--- src/rtl/pifo_mon_pkg.sv ---
// Shared types and constants for the PIFO output stream monitor.
package pifo_mon_pkg;

  typedef enum logic [1:0] {
    ST_WAIT = 2'd0,
    ST_RUN  = 2'd1,
    ST_DONE = 2'd2
  } mon_state_t;

  // Default SUME metadata field offsets inside tuser
  localparam int SUME_CHAN_LSB = 24;
  localparam int SUME_RANK_LSB = 32;

  localparam int CNT_WIDTH = 32;

  function automatic int clog2(input int value);
    int result;
    result = 0;
    for (int i = 0; i < 31; i++) begin
      if ((1 << i) < value) result = i + 1;
    end
    return result;
  endfunction

endpackage

--- src/rtl/pifo_mon_idle_timer.sv ---
// Idle counter and WAIT/RUN/DONE state machine; done is sticky until clear.
module pifo_mon_idle_timer
  import pifo_mon_pkg::*;
#(
  parameter int unsigned IDLE_LIMIT = 1000
) (
  input  logic       clk,
  input  logic       rst_n,
  input  logic       beat,
  input  logic       arm,
  input  logic       clear,
  output logic       done,
  output mon_state_t state
);

  localparam logic [CNT_WIDTH-1:0] LIMIT    = CNT_WIDTH'(IDLE_LIMIT);
  localparam logic [CNT_WIDTH-1:0] LIMIT_M1 = CNT_WIDTH'(IDLE_LIMIT - 1);

  mon_state_t           state_reg, state_next;
  logic [CNT_WIDTH-1:0] idle_cnt_reg, idle_cnt_next;
  logic                 done_reg, done_next;

  always_ff @(posedge clk or negedge rst_n) begin
    if (!rst_n) begin
      state_reg    <= ST_WAIT;
      idle_cnt_reg <= '0;
      done_reg     <= 1'b0;
    end else begin
      state_reg    <= state_next;
      idle_cnt_reg <= idle_cnt_next;
      done_reg     <= done_next;
    end
  end

  // Once the limit is reached the count parks at LIMIT, so a late arm still fires
  always_comb begin
    state_next    = state_reg;
    idle_cnt_next = idle_cnt_reg;
    if (clear) begin
      state_next    = ST_WAIT;
      idle_cnt_next = '0;
    end else begin
      case (state_reg)
        ST_WAIT: begin
          if (beat) begin
            state_next    = ST_RUN;
            idle_cnt_next = '0;
          end
        end
        ST_RUN: begin
          if (beat) begin
            idle_cnt_next = '0;
          end else if (idle_cnt_reg >= LIMIT_M1) begin
            idle_cnt_next = LIMIT;
            if (arm) state_next = ST_DONE;
          end else begin
            idle_cnt_next = idle_cnt_reg + CNT_WIDTH'(1);
          end
        end
        ST_DONE: state_next = ST_DONE;
        default: state_next = ST_WAIT;
      endcase
    end
  end

  always_comb begin
    done_next = (state_next == ST_DONE);
    done      = done_reg;
    state     = state_reg;
  end

endmodule

--- src/rtl/pifo_stream_monitor.sv ---
// Passive AXI-Stream tap: per-channel rank-order check, packet counts, idle done flag.
// Optional protocol checker enabled by defining PIFO_MON_PROTO_CHECK_EN.
module pifo_stream_monitor
  import pifo_mon_pkg::*;
#(
  parameter int          DATA_WIDTH      = 256,
  parameter int          SUME_META_WIDTH = 168,
  parameter int          NUM_CHANNELS    = 4,
  parameter int          CHAN_LSB        = SUME_CHAN_LSB,
  parameter int          RANK_LSB        = SUME_RANK_LSB,
  parameter int          RANK_WIDTH      = 16,
  parameter int unsigned IDLE_LIMIT      = 1000
) (
  input  logic                              clk_in_0,
  input  logic                              reset,
  input  logic [DATA_WIDTH-1:0]             mon_tdata,
  input  logic [SUME_META_WIDTH-1:0]        mon_tuser,
  input  logic                              mon_tvalid,
  input  logic                              mon_tready,
  input  logic                              mon_tlast,
  input  logic                              arm,
  input  logic                              clear,
  output logic                              done,
  output logic                              order_err,
  output logic [15:0]                       order_err_cnt,
  output logic [3:0]                        err_chan,
  output logic [CNT_WIDTH*NUM_CHANNELS-1:0] pkt_cnt,
  output logic                              proto_err
);

  localparam int CHAN_W     = clog2(NUM_CHANNELS);
  localparam int CHAN_IDX_W = (CHAN_W == 0) ? 1 : CHAN_W;

  logic                    beat;
  logic                    sop_reg;
  logic [CHAN_IDX_W-1:0]   sop_chan, pkt_chan, chan_latched_reg;
  logic [RANK_WIDTH-1:0]   sop_rank;
  logic [NUM_CHANNELS-1:0] violation;
  logic                    any_violation;
  logic                    order_err_reg;
  logic [15:0]             order_err_cnt_reg;
  logic [3:0]              err_chan_reg;
  mon_state_t              timer_state;
  logic                    unused_bits;

  assign beat          = mon_tvalid & mon_tready;
  assign sop_rank      = mon_tuser[RANK_LSB +: RANK_WIDTH];
  assign pkt_chan      = sop_reg ? sop_chan : chan_latched_reg;
  assign any_violation = |violation;
  assign unused_bits   = ^{mon_tdata, mon_tuser, timer_state};

  generate
    if (CHAN_W == 0) begin : g_one_chan
      assign sop_chan = '0;
    end else begin : g_multi_chan
      assign sop_chan = mon_tuser[CHAN_LSB +: CHAN_W];
    end
  endgenerate

  // clear masks the colliding beat so it is neither checked nor counted
  genvar gi;
  generate
    for (gi = 0; gi < NUM_CHANNELS; gi++) begin : g_chan
      logic                  sop_hit, eop_hit, seen_reg;
      logic [RANK_WIDTH-1:0] last_rank_reg;
      logic [CNT_WIDTH-1:0]  pkt_cnt_reg;

      assign sop_hit = beat & ~clear & sop_reg & (sop_chan == CHAN_IDX_W'(gi));
      assign eop_hit = beat & ~clear & mon_tlast & (pkt_chan == CHAN_IDX_W'(gi));
      assign violation[gi] = sop_hit & seen_reg & (sop_rank < last_rank_reg);
      assign pkt_cnt[gi*CNT_WIDTH +: CNT_WIDTH] = pkt_cnt_reg;

      always_ff @(posedge clk_in_0 or negedge reset) begin
        if (!reset) begin
          seen_reg      <= 1'b0;
          last_rank_reg <= '0;
          pkt_cnt_reg   <= '0;
        end else if (clear) begin
          seen_reg      <= 1'b0;
          last_rank_reg <= '0;
          pkt_cnt_reg   <= '0;
        end else begin
          if (sop_hit) begin
            seen_reg      <= 1'b1;
            last_rank_reg <= sop_rank;
          end
          if (eop_hit && pkt_cnt_reg != '1) pkt_cnt_reg <= pkt_cnt_reg + CNT_WIDTH'(1);
        end
      end
    end
  endgenerate

  always_ff @(posedge clk_in_0 or negedge reset) begin
    if (!reset) begin
      sop_reg           <= 1'b1;
      chan_latched_reg  <= '0;
      order_err_reg     <= 1'b0;
      order_err_cnt_reg <= '0;
      err_chan_reg      <= '0;
    end else if (clear) begin
      sop_reg           <= 1'b1;
      chan_latched_reg  <= '0;
      order_err_reg     <= 1'b0;
      order_err_cnt_reg <= '0;
      err_chan_reg      <= '0;
    end else begin
      if (beat) begin
        sop_reg <= mon_tlast;
        if (sop_reg) chan_latched_reg <= sop_chan;
      end
      if (any_violation) begin
        order_err_reg <= 1'b1;
        if (order_err_cnt_reg != '1) order_err_cnt_reg <= order_err_cnt_reg + 16'd1;
        if (!order_err_reg) err_chan_reg <= 4'(sop_chan);
      end
    end
  end

  assign order_err     = order_err_reg;
  assign order_err_cnt = order_err_cnt_reg;
  assign err_chan      = err_chan_reg;

  pifo_mon_idle_timer #(
    .IDLE_LIMIT(IDLE_LIMIT)
  ) u_idle_timer (
    .clk  (clk_in_0),
    .rst_n(reset),
    .beat (beat),
    .arm  (arm),
    .clear(clear),
    .done (done),
    .state(timer_state)
  );

`ifdef PIFO_MON_PROTO_CHECK_EN
  logic                       stall, dropped, changed;
  logic                       stall_reg, proto_err_reg;
  logic [DATA_WIDTH-1:0]      hold_data_reg;
  logic [SUME_META_WIDTH-1:0] hold_user_reg;
  logic                       hold_last_reg;

  assign stall   = mon_tvalid & ~mon_tready;
  assign dropped = stall_reg & ~mon_tvalid;
  assign changed = stall_reg & mon_tvalid &
                   ((mon_tdata != hold_data_reg) | (mon_tuser != hold_user_reg) |
                    (mon_tlast != hold_last_reg));

  // Payload snapshot needs no reset: it is only compared while stall_reg is set
  always_ff @(posedge clk_in_0) begin
    if (stall) begin
      hold_data_reg <= mon_tdata;
      hold_user_reg <= mon_tuser;
      hold_last_reg <= mon_tlast;
    end
  end

  always_ff @(posedge clk_in_0 or negedge reset) begin
    if (!reset) begin
      stall_reg     <= 1'b0;
      proto_err_reg <= 1'b0;
    end else if (clear) begin
      stall_reg     <= 1'b0;
      proto_err_reg <= 1'b0;
    end else begin
      stall_reg <= stall;
      if (dropped | changed) proto_err_reg <= 1'b1;
    end
  end

  assign proto_err = proto_err_reg;
`else
  assign proto_err = 1'b0;
`endif

endmodule

--- config.mk ---
export PLATFORM = asap7
export DESIGN_NAME = pifo_stream_monitor
export DESIGN_NICKNAME = d
export VERILOG_FILES = /design/src/rtl/pifo_mon_pkg.sv /design/src/rtl/pifo_mon_idle_timer.sv /design/src/rtl/pifo_stream_monitor.sv
export SDC_FILE = /design/constraint.sdc
export NUM_CORES = 1
export LEC_CHECK = 0
export BUFFER_PORTS_ARGS = -buffer_cell BUFx4_ASAP7_75t_R
export CAP_MARGIN = 20
export CORE_AREA = 1.5 1.5 29.6 29.8
export CORNER = TC
export CTS_BUF_LIST = BUFx4_ASAP7_75t_R
export CTS_CLUSTER_DIAMETER = 20
export DETAILED_ROUTE_END_ITERATION = 10
export DIE_AREA = 0 0 31.1 31.3
export PLACE_DENSITY = 0.52
export SLEW_MARGIN = 10
export SYNTH_ARGS = -nofsm -noshare
export SYNTH_HDL_FRONTEND = slang
export SYNTH_HIERARCHICAL = 1
export SYNTH_MINIMUM_KEEP_SIZE = 0
export SYNTH_SLANG_ARGS = --single-unit
--- constraint.sdc ---
# times in ps, capacitances in fF
create_clock -name clk_in_0 -period 450 [get_ports clk_in_0]
set_input_delay 22.5 -clock clk_in_0 [delete_from_list [all_inputs] [get_ports clk_in_0]]
set_output_delay 22.5 -clock clk_in_0 [all_outputs]
set_load 1 [all_outputs]
## Word level (Yosys, flattened, before mapping)

Index checks and enable logic that the tools add are counted.
W data, S select, Z words.

| word-level totals | value |
|---|---|
| register bits | 255 |
| bits in latches | 0 |
| RAM bits | 0 |
| memory bits (read-only) | 0 |
| bits of input ports | 431 |
| word-level logic and storage cells | 139 |
| memories kept | 0 |

| cells by class | value |
|---|---|
| add/sub/neg operators | 6 |
| $mul | 0 |
| divide/modulo/power cells | 0 |
| order comparisons | 5 |
| eq/ne operators | 16 |
| shifts and indexed selects | 0 |
| mux-type cells | 48 |
| bitwise operators | 21 |
| reduce and logical (&&, ||, !) cells | 23 |

Operators with widths:

| operator | number |
|---|---|
| $mux W32 | 12 |
| $mux W16 | 11 |
| $add A32 B1 Y32 const B | 5 |
| $ne A32 B32 Y1 const B | 4 |
| $lt A16 B16 Y1 | 4 |
| $pmux W32 S2 | 1 |
| $ge A32 B10 Y1 const B | 1 |
| $reduce_bool A2 Y1 | 11 |
| $and A1 B1 Y1 | 20 |
| $add A16 B1 Y16 const B | 1 |
| $mux W2 | 8 |
| $ne A16 B16 Y1 const B | 1 |
| $eq A2 B2 Y1 const B | 6 |
| $mux W1 | 12 |
| $mux W4 | 3 |
| $eq A2 B1 Y1 const B | 3 |
| $logic_not A2 Y1 | 3 |
| $pmux W2 S3 | 1 |
| $reduce_and A2 Y1 | 3 |
| $logic_and A1 B1 Y1 | 4 |
| $reduce_or A4 Y1 | 1 |
| $ne A3 B3 Y1 const B | 1 |
| $reduce_bool A3 Y1 | 1 |
| $ne A2 B2 Y1 const B | 1 |
| $not A1 Y1 | 1 |

## Longest topological paths before layout

Gate-level depths: netlist of run 1.

| depth | value |
|---|---|
| word-level depth | 9 |
| gate-level depth with buffers | 12 |
| gate-level depth less buffers | 8 |

## By module

Netlist of run 1, hierarchy kept.

By module, submodules not included:

| module | times used | cells each | area each (µm²) | seq. area each (µm²) |
|---|---|---|---|---|
| pifo_stream_monitor | 1 | 1310 | 185.020 | 82.639 |
| pifo_mon_idle_timer | 1 | 81 | 10.979 | 4.549 |

## Least setup slack after synthesis of run 1

No wires, ideal clock.

| timing | value |
|---|---|
| path kind | register to register |
| start point | register g_chan[1].pkt_cnt_reg[1] |
| end point | register g_chan[1].pkt_cnt_reg[27] |
| library setup time | 7.7 ps |
| arrival | 427.1 ps |
| setup slack | 15.2 ps |
| cell stages (with the launch flop) | 11 |
| path buffers | 2 |
| period minus slack after synthesis | 434.8 ps |
| cells stage by stage | DFFASRHQNx1 -> OR5x1 -> OR4x1 -> BUFx3 -> OR5x1 -> OR3x2 -> OAI21x1 -> BUFx6f -> OR2x2 -> XNOR2x2 -> AND2x4 |

| on the way | value |
|---|---|
| word-level cells in the longest chain between the ends | 3 |

RTL lines:

| item | RTL line | RTL |
|---|---|---|
| start: declaration | pifo_stream_monitor.sv:66 | `logic [CNT_WIDTH-1:0] pkt_cnt_reg;` |
| start signal: assignment | pifo_stream_monitor.sv:87 | `if (eop_hit && pkt_cnt_reg != '1) pkt_cnt_reg <= pkt_cnt_reg + CNT_WIDTH'(1);` |
| $add A32 B1 Y32 or $ne A32 B32 Y1 (tied branches) | pifo_stream_monitor.sv:87 |  |
| $mux W32 or $logic_and A1 B1 Y1 (tied branches) | pifo_stream_monitor.sv:87 |  |
| $mux W32 or $reduce_bool A2 Y1 (tied branches) | n/a |  |

Parallel ways exist; a longest one is shown, timed or not. The select of a mux whose other input is x is not followed.
A chain may end at the register's enable or synchronous reset.

## Final worst setup path of run 1

| timing | value |
|---|---|
| start point | register order_err_cnt_reg[0] (netlist: order_err_cnt[0]) |
| end point | register order_err_cnt_reg[2] (netlist: order_err_cnt[2]) |

| on the way | value |
|---|---|
| word-level cells in the longest chain between the ends | 4 |

RTL lines:

| item | RTL line | RTL |
|---|---|---|
| start: declaration | pifo_stream_monitor.sv:41 | `logic [15:0] order_err_cnt_reg;` |
| start signal: assignment | pifo_stream_monitor.sv:113 | `if (order_err_cnt_reg != '1) order_err_cnt_reg <= order_err_cnt_reg + 16'd1;` |
| $add A16 B1 Y16 | pifo_stream_monitor.sv:113 |  |
| $mux W16 | pifo_stream_monitor.sv:113 |  |
| $mux W16 | pifo_stream_monitor.sv:111 | `if (any_violation) begin` |
| $mux W16 | pifo_stream_monitor.sv:100 | `end else if (clear) begin` |

Parallel ways exist; a longest one is shown, timed or not. The select of a mux whose other input is x is not followed.

==> flow_summary.yaml, run 1 <==
grt:
  grt_pass1_vias: 13800
  grt_max_degree: 93
  overflow: 0
  grt_pass1_wl_um: 7750
  grtUsageTotal_pct: 6.20
power:
  ir_drop_mv: 1.25
  power.density_nw_per_um2: 4150
  p_sw_w: 0.000348
  switching_share_pct: 34.6
  p_int_w: 0.000657
  pwr-share-seq_pct: 36.9
  pwr-share-comb_pct: 16.2
  total_power_w: 0.00100
  clkPwrFrac_pct: 47.0
  p_leak_nw: 198
detailed_routing:
  wl_m3_um: 2200
  m4WireLength_um: 587
  num_vias: 15300
  detail_route.drc_violations: 0
  drt.antenna.violating_nets: 0
  totalWireLength_um: 5100
  routed_via_density: 7.06
  drtPass1Iterations: 3
  m2_length_um: 2200
  drt_iter0_markers: 314
  drt-wirelength-per-cell_um: 2.35
setup_path:
  worstPathCellList: "OR3x1 > OR4x1 > OR4x1 > OR4x1 > OR3x2 > AND2x2 > NAND2x1 > OAI21x1"
  crit_fanout: 15
  cp.required_ps: 541
  critPathMaxStageDelay_ps: 63
  crit_buf_inv: 0
  end_kind: "flop"
  crit_family: "simple AND/OR/NAND/NOR gates"
  cp_slowest_cell: "DFFASRHQNx1"
  cp.arrival_ps: 519
  worst-setup-path-type: "reg2reg"
  crit_path_frequent_cell: "OR4x1"
  start_kind: "flop"
clocking:
  cts_made_buffers: 44
  clock_sinks: 230
  clk_latency_ps: 103
  cts_root_buffer: "BUFx4"
  cts_max_path_buffers: 3
  cts_tree: "built"
  cts_setup_buffers: 0
  htree_levels: 2
  clkTransAtPathRegs_ps: 19
finish:
  drive_gt1_share_pct: 34.8
  layout.nets: 2308
  diodes: 0
  syn2layout_area_growth_pct: 23.5
  fillers: 3661
  largest_reg_flops: 128
sta:
  min_period_ps: 428
  setup_slack_ps: 21.8
  slew_headroom_pct: 19.8
  max_freq_ghz: 2.34
  clock_skew_ps: 10.5
  fin_tns_setup_ps: 0
  rsz0062_at_grt: "false"
  worstMarginPinSlew_ps: 257
  setup-violations-final: 0
  slew_violations: 0
  fin_crit_sh_pct: 95.2
  final-hold-violation-count: 0
placed_design:
  port-buffer-count: 172
  dp_hpwl_um: 3500
  pre_cts_ws_ps: 12.5
  gp_congestion: 0.539
floorplan:
  core_area_um2: 788
  die_w_um: 31.1
  num_rows: 104
  fp.dieH_um: 31.3
  io_pins: 582
  dieArea_um2: 973
  start_util_pct: 24.8
logic_synthesis:
  yosysWarnings: 33
  postSynthCellCount: 1390
  synth.avg_cell_area_um2: 0.141
  synth_area_um2: 196
run:
  maxCapViolCount: 0
status:
  status: "completed"
worst_hold_path:
  hold_path.class: "in2reg"
[what timing repair did]
| item | CTS | global route |
|---|---|---|
| endpoints found under the hold margin | 162 | 5 |
| hold buffers | 64 | 2 |
| setup endpoints to repair | 0 | 6 |
[power by group through the flow]
stage          clock (W)  sequential, W  combinational (W)
6_report        0.000472       0.000370           0.000162
3_3_place_gp           0       0.000380           0.000150
3_5_place_dp           0       0.000380           0.000151
5_1_grt         0.000509       0.000371           0.000173
4_1_cts         0.000483       0.000370           0.000163
2_1_floorplan          0       0.000380           0.000108
[stage by stage]
| stage | cell area, um^2 | instances | hold slack (ps) | utilization, % |
|---|---|---|---|---|
| after floorplan | 206 | 1620 | -4.17 | - |
| after global placement | 230 | 2026 | 42.2 | 29.2 |
| after detailed placement | 230 | 2026 | 43.8 | 29.2 |
| after CTS | 242 | 2164 | 0.143 | 30.7 |
| after global routing | 242 | 2166 | 0.102 | 30.7 |
| final | 242 | 2166 | 9.13 | 30.7 |
[worst min-delay path, stage by stage]
cell	delay [ps]
BUFx2	15
BUFx4	31
BUFx2	28
OA21x2	25
[layout by cell type, fill, tap and decap left out, types with 3 or more instances in the layout]
| master | count |
|---|---|
| OR3x1 | 64 |
| OR5x1 | 28 |
| OAI21x1 | 116 |
| BUFx3 | 50 |
| BUFx6f | 7 |
| XOR2x2 | 29 |
| AO22x1 | 22 |
| AND4x1 | 16 |
| OA21x2 | 87 |
| BUFx4 | 226 |
| OR2x2 | 48 |
| BUFx2 | 65 |
| AOI221x1 | 3 |
| TIELOx1 | 3 |
| AND5x1 | 8 |
| AO221x1 | 9 |
| AND2x2 | 37 |
| INVx2 | 15 |
| INVx1 | 177 |
| DFFASRHQNx1 | 230 |
| OA22x2 | 3 |
| AOI22x1 | 3 |
| XNOR2x2 | 25 |
| AO32x1 | 10 |
| AOI211x1 | 3 |
| AOI21x1 | 10 |
| TIEHIx1 | 230 |
| OR4x1 | 35 |
| MAJx2 | 11 |
| NOR2x1 | 24 |
| NAND2x1 | 78 |
| AND3x1 | 75 |
| AO21x1 | 96 |
| OR3x2 | 3 |
| AO22x2 | 4 |
| OA211x2 | 32 |
| AND2x4 | 5 |
[path summary, 6_finish.rpt]
check,startpoint,end,slack (ps),cells after the start
max,order_err_cnt[0]$_DFFE_PN0P_,order_err_cnt[2]$_DFFE_PN0P_,22,8
min,mon_tuser[35],g_chan[1].last_rank_reg[3]$_DFFE_PN0P_,9,4
max reg2reg,order_err_cnt[0]$_DFFE_PN0P_,order_err_cnt[2]$_DFFE_PN0P_,22,8
min reg2reg,g_chan[0].seen_reg$_DFFE_PN0P_,g_chan[0].seen_reg$_DFFE_PN0P_,55,1
max in group asynchronous,reset,sop_reg$_DFFE_PN1P_,281,6
min in group asynchronous,reset,chan_latched_reg[1]$_DFFE_PN0P_,12,6
[area by class of cell]
type                            instances  area (um^2)  area share, %
Timing Repair Buffer                  294         27.8           11.5
Tap cell                              261         7.61           3.15
Tie cell                              233         10.2           4.21
Sequential cell                       230         87.2           36.0
Inverter                              178         7.81           3.23
Multi-Input combinational cell        896         94.6           39.1
Clock inverter                         19         1.22          0.506
Clock buffer                           55         5.61           2.32
[layer usage]
metal,global-route usage [%],part of all wire [%],vias up
M2,15.7,43,8770
M6,0,0,0
M5,1.09,2.3,0
M4,2.65,12,114
M7,0,0,-
M3,11.0,43,857
M1,-,-,5561
(Power assumes the default switching activity.)
==> run 2, diff against run 1 <==
- BUFFER_PORTS_ARGS: -buffer_cell BUFx4_ASAP7_75t_R -> default
- DONT_BUFFER_PORTS: default -> 1
- PLACE_DENSITY: 0.52 -> 0.45
- SYNTH_HIERARCHICAL: 1 -> default
- SYNTH_MINIMUM_KEEP_SIZE: 0 -> default
==> run 2 against run 1 <==
Against the previous run: the run now ends with slew limit unresolved; sequential share of layout area rose by 2.0 points; first-iteration DRC count fell by 20%; register-to-register slack got worse by 3 ps; total power rose by 0.76%; synthesized cell count fell by 0.50%; clock power rose by 8.3%; synthesized area barely moved; count of clock-buffer cells in the layout rose by 14; combinational power fell by 15%; final area fell by 5.4%; largest cell class unchanged; largest power group unchanged.
==> flow_summary.yaml, run 2 <==
status:
  status: "complete, but fails checks"
  violations: "slew limit"
floorplan:
  num_rows: 104
  dieArea_um2: 973
  die_w_um: 31.1
  core_area_um2: 788
  fp.dieH_um: 31.3
  start_util_pct: 24.9
  io_pins: 582
logic_synthesis:
  yosys.area.top_type_share_pct: 44.5
  synth_area_um2: 196
  synth-simple-area-share_pct: 24.9
  synth_compound_area_share_pct: 17.7
  async_reset_ff_share_pct: 100
  synth_comb_area_leader: "simple AND/OR/NAND/NOR gates"
  synth_top_area_cell: "DFFASRHQNx1"
  synth_ff_type: "DFFASRHQNx1"
  postSynthCellCount: 1383
  yosysMostFrequentCell: "DFFASRHQNx1"
  synthAdderAreaFrac_pct: 0.469
  ys_ff_latch: 230
  synthDistinctLibCells: 42
  netlist_top_cells_count: "DFFASRHQNx1, INVx1, NAND2x1, OR3x1, BUFx2"
  synth-xor-area-share_pct: 5.67
  synth.avg_cell_area_um2: 0.142
  synth_area_leaders: "DFFASRHQNx1, NAND2x1, OA211x2"
  yosysWarnings: 1
  seq_area_frac_synth_pct: 44.5
setup_path:
  start_kind: "flop"
  reg2reg_from: "g_chan[2].pkt_cnt_reg[1]$_DFFE_PN0P_"
  crit_fanout: 7
  cp.arrival_ps: 514
  end_kind: "flop"
  worst-r2r-cell-count: 8
  cp.required_ps: 533
  worst-setup-path-type: "reg2reg"
  startpoint: "g_chan[2].pkt_cnt_reg[1]$_DFFE_PN0P_"
placed_design:
  dpl.cell_count: 1830
  pre_cts_ws_ps: 18.5
  gp_congestion: 0.540
  port-buffer-count: 0
  dp_hpwl_um: 3400
grt:
  grt_pass1_wl_um: 7720
  grt_pass1_vias: 12900
  overflow: 0
  grtUsageTotal_pct: 6.34
  grt_max_degree: 164
clocking:
  cts_max_path_buffers: 3
  clock_sinks: 230
  cts_root_buffer: "BUFx4"
  cts_tree: "built"
  clk_latency_ps: 103
  cts_setup_buffers: 0
  clkTransAtPathRegs_ps: 17
  cts_made_buffers: 47
  hold_buffers: 130
  htree_levels: 2
detailed_routing:
  drt_iter0_markers: 252
  totalWireLength_um: 5260
  detail_route.drc_violations: 0
  drt.antenna.violating_nets: 0
  drt-wirelength-per-cell_um: 2.58
  routed_via_density: 7.18
  num_vias: 14600
  drtPass1Iterations: 4
finish:
  syn2layout_area_growth_pct: 16.8
  diodes: 0
  layout.nets: 2183
  fillers: 3635
  largest_reg_flops: 128
  final-seq-area_um2: 87.2
  final_core_util_pct: 29.0
  final_cell_mix: "DFFASRHQNx1, TIEHIx1, INVx1"
  multi_input_area_um2: 95.5
  drive_gt1_share_pct: 30.8
  fin_cells: 2036
sta:
  clock_skew_ps: 10.4
  setup-violations-final: 0
  final-hold-violation-count: 0
  setup_slack_ps: 19.1
  max_freq_ghz: 2.32
  slew_violations: 13
  hold_slack_ps: 10.2
  rsz0062_at_grt: "false"
  slew_headroom_pct: -1.16
  fin_crit_sh_pct: 95.7
  worstMarginPinSlew_ps: 324
  min_period_ps: 431
  fin_tns_setup_ps: 0
power:
  ir_drop_mv: 1.61
  power.density_nw_per_um2: 4420
  p_leak_nw: 164
worst_hold_path:
  hp-start: "mon_tuser[44]"
  hold_path.class: "in2reg"
  min_path_cells: 5
run:
  maxCapViolCount: 0
==> run 2: layout make-up <==
class | instances | share of cell area, %
flip-flops and latches | 230 | 38.1
inverters | 166 | 3.19
clock buffers | 69 | 3.08
tie cells | 233 | 4.45
clock inverters | 3 | 0.127
well taps | 261 | 3.32
multi-input cells | 905 | 41.7
repair buffers | 169 | 6.04
==> run 2: kinds of logic (layout without fill, tap and decap cells) <==
| kind of cell | count (synthesis) | in the layout |
|---|---|---|
| xor gates and xnor gates | 69 | 69 |
| DFF | 230 | 230 |
| AOI/OAI and AO/OA | 305 | 305 |
| and+or+nand+nor | 524 | 524 |
| buffers and inverters | 246 | 407 |
| other | 2 | 233 |
| adders and majority gates | 7 | 7 |
==> run 2: final timing paths <==
path,end,slack (ps)
setup / recovery,g_chan[2].pkt_cnt_reg[29]$_DFFE_PN0P_,19
hold / removal,order_err_cnt[12]$_DFFE_PN0P_,10
setup reg to reg,g_chan[2].pkt_cnt_reg[29]$_DFFE_PN0P_,19
hold reg to reg,g_chan[3].seen_reg$_DFFE_PN0P_,56
max in group asynchronous,sop_reg$_DFFE_PN1P_,254
min in group asynchronous,order_err_cnt[5]$_DFFE_PN0P_,14
==> run 2: power by group <==
part	switching, W	total, W	internal [W]
clock network	0.000237	0.000511	0.000274
logic	0.0000784	0.000137	0.0000585
registers	0.0000126	0.000365	0.000352
total	0.000328	0.00101	0.000684
==> run 2: per-layer routing <==
| metal | up-vias | wire [um] | track usage, % |
|---|---|---|---|
| M4 | 109 | 753 | 4.24 |
| M2 | 8512 | 2220 | 15.3 |
| M7 | - | 0 | 0 |
| M6 | 0 | 0 | 0 |
| M5 | 0 | 125 | 1.23 |
| M1 | 5252 | - | - |
| M3 | 740 | 2160 | 10.6 |
==> run 2: metrics by stage <==
step	power [W]	cell area, um^2
2_1_floorplan	0.000474	206
3_3_place_gp	0.000478	212
3_5_place_dp	0.000478	212
4_1_cts	0.00103	229
5_1_grt	0.00106	229
6_report	0.00101	229
==> run 2: critical path: stages (launching register included) <==
cell and delay (ps):
DFFASRHQNx1 69, OR3x1 45, OR5x1 63, OR2x2 32
OR4x2 57, OR4x1 61, OR4x1 48, XNOR2x1 16
AND2x4 21
==> run 3, diff against run 2 <==
- SETUP_SLACK_MARGIN: default -> 50.0
==> run 3 against run 2 <==
Against the previous run: the flow now finishes without violations; final area increased by 3.2%; core utilization grew 0.92 points; critical path depth did not move; wire length up 2.0%; sequential power barely moved; first-iteration DRC count increased by 59%; register-to-register slack improved by 24 ps; via count up 2.1%; critical endpoint unchanged.
==> flow_summary.yaml, run 3 (synthesis results as in run 2) <==
clocking:
  cts_root_buffer: "BUFx4"
  cts_made_buffers: 46
  clock_sinks: 230
  clkTransAtPathRegs_ps: 17
  clk_latency_ps: 104
  htree_levels: 2
  cts_tree: "built"
  cts_max_path_buffers: 3
sta:
  setup-violations-final: 0
  fin_crit_sh_pct: 90.3
  min_period_ps: 406
  clock_skew_ps: 10.6
  slew_violations: 0
  max_freq_ghz: 2.46
  final-hold-violation-count: 0
  rsz0062_at_grt: "true"
  slew_headroom_pct: 47.0
  fin_tns_setup_ps: 0
  hold_slack_ps: 7.20
  worstMarginPinSlew_ps: 169
floorplan:
  core_area_um2: 788
  dieArea_um2: 973
  start_util_pct: 24.9
  io_pins: 582
  die_w_um: 31.1
  num_rows: 104
  fp.dieH_um: 31.3
setup_path:
  cp.arrival_ps: 487
  r2r_slack_ps: 44
  crit_fanout: 5
  critPathMaxStageDelay_ps: 64
  start_kind: "flop"
  cp_slowest_cell: "DFFASRHQNx1"
  crit_path_frequent_cell: "OR4x2"
  end_kind: "flop"
  cp.required_ps: 531
  worst-setup-path-type: "reg2reg"
  worstPathCellList: "OR3x1 > OR5x1 > OR2x2 > OR4x2 > OR4x2 > OR4x1 > XNOR2x1 > AND2x4"
finish:
  largest_reg_flops: 128
  final_cell_mix: "DFFASRHQNx1, TIEHIx1, INVx1"
  syn2layout_area_growth_pct: 20.5
  drive_gt1_share_pct: 34.0
  diodes: 0
  layout.nets: 2255
run:
  maxCapViolCount: 0
worst_hold_path:
  hold_path.class: "in2reg"
placed_design:
  dp_hpwl_um: 3400
  port-buffer-count: 0
  gp_congestion: 0.543
detailed_routing:
  totalWireLength_um: 5360
  drt-wirelength-per-cell_um: 2.54
  routed_via_density: 7.05
  detail_route.drc_violations: 0
  drt.antenna.violating_nets: 0
  drtPass1Iterations: 5
  drt_iter0_markers: 401
  num_vias: 14900
power:
  power.density_nw_per_um2: 4330
  clkPwrFrac_pct: 50.5
  pwr-share-comb_pct: 14.0
  p_sw_w: 0.000340
  p_int_w: 0.000682
  pwr-share-seq_pct: 35.5
  switching_share_pct: 33.3
  p_leak_nw: 180
  ir_drop_mv: 1.57
status:
  status: "completed"
grt:
  grtUsageTotal_pct: 6.45
  grt_max_degree: 164
  grt_pass1_wl_um: 7880
  overflow: 0
  grt_pass1_vias: 13100
[run 3: final cells by class]
type,instances,area (um^2)
fillers,3729,552
multi-input cells,905,95.7
flip-flops and latches,230,87.2
repair buffers,242,20.7
tie cells,233,10.2
well taps,261,7.61
inverters,166,7.30
clock buffers,66,6.74
clock inverters,12,0.846
[run 3: routing by layer]
layer  up-vias  GRT usage (%)  routed length (um)
M1        5401              -                   -
M2        8637           15.3                2220
M3         764           10.8                2210
M4         119           4.64                 805
M5           0           1.21                 127
M6           0              0                   0
M7           -              0                   0
[run 3: final timing paths]
kind	startpoint	endpoint	cells after the start
worst max-delay path	g_chan[2].pkt_cnt_reg[1]$_DFFE_PN0P_	g_chan[2].pkt_cnt_reg[29]$_DFFE_PN0P_	8
worst min-delay path	mon_tuser[24]	err_chan[0]$_DFFE_PN0P_	5
worst max register to register	g_chan[2].pkt_cnt_reg[1]$_DFFE_PN0P_	g_chan[2].pkt_cnt_reg[29]$_DFFE_PN0P_	8
worst min register to register	g_chan[3].seen_reg$_DFFE_PN0P_	g_chan[3].seen_reg$_DFFE_PN0P_	1
max in group asynchronous	reset	g_chan[0].last_rank_reg[3]$_DFFE_PN0P_	8
min in group asynchronous	reset	sop_reg$_DFFE_PN1P_	7
[run 3: power groups by stage]
stage | sequential, W | combinational, W | clock (W)
floorplan | 0.000372 | 0.000103 | 0
global placement | 0.000373 | 0.000105 | 0
detailed placement | 0.000373 | 0.000106 | 0
CTS | 0.000363 | 0.000141 | 0.000527
global route | 0.000364 | 0.000153 | 0.000554
finish | 0.000363 | 0.000143 | 0.000516
[run 3: repair_timing]
action,CTS,global route
endpoints found under the hold margin,350,7
pin swaps,17,17
endpoints found under the setup margin,51,47
setup buffers,27,41
hold buffers,131,4
[run 3: critical path: cells and delay by family (launching register included)]
kind	cells	cell delay, ps
xor+xnor	1	16
simple gates	7	305
flops	1	64
[run 3: metrics by stage]
| stage | util, % | total power (W) | worst slack [ps] | area, um^2 | std cells |
|---|---|---|---|---|---|
| after global placement | 26.8 | 0.000478 | 19.2 | 212 | 1833 |
| after global routing | 30.0 | 0.00107 | 37.0 | 236 | 2115 |
| final | 30.0 | 0.00102 | 43.6 | 236 | 2115 |
| after floorplan | - | 0.000474 | 40.0 | 206 | 1614 |
| after CTS | 29.4 | 0.00103 | 35.2 | 232 | 2069 |
| after detailed placement | 26.8 | 0.000478 | 20.1 | 212 | 1833 |
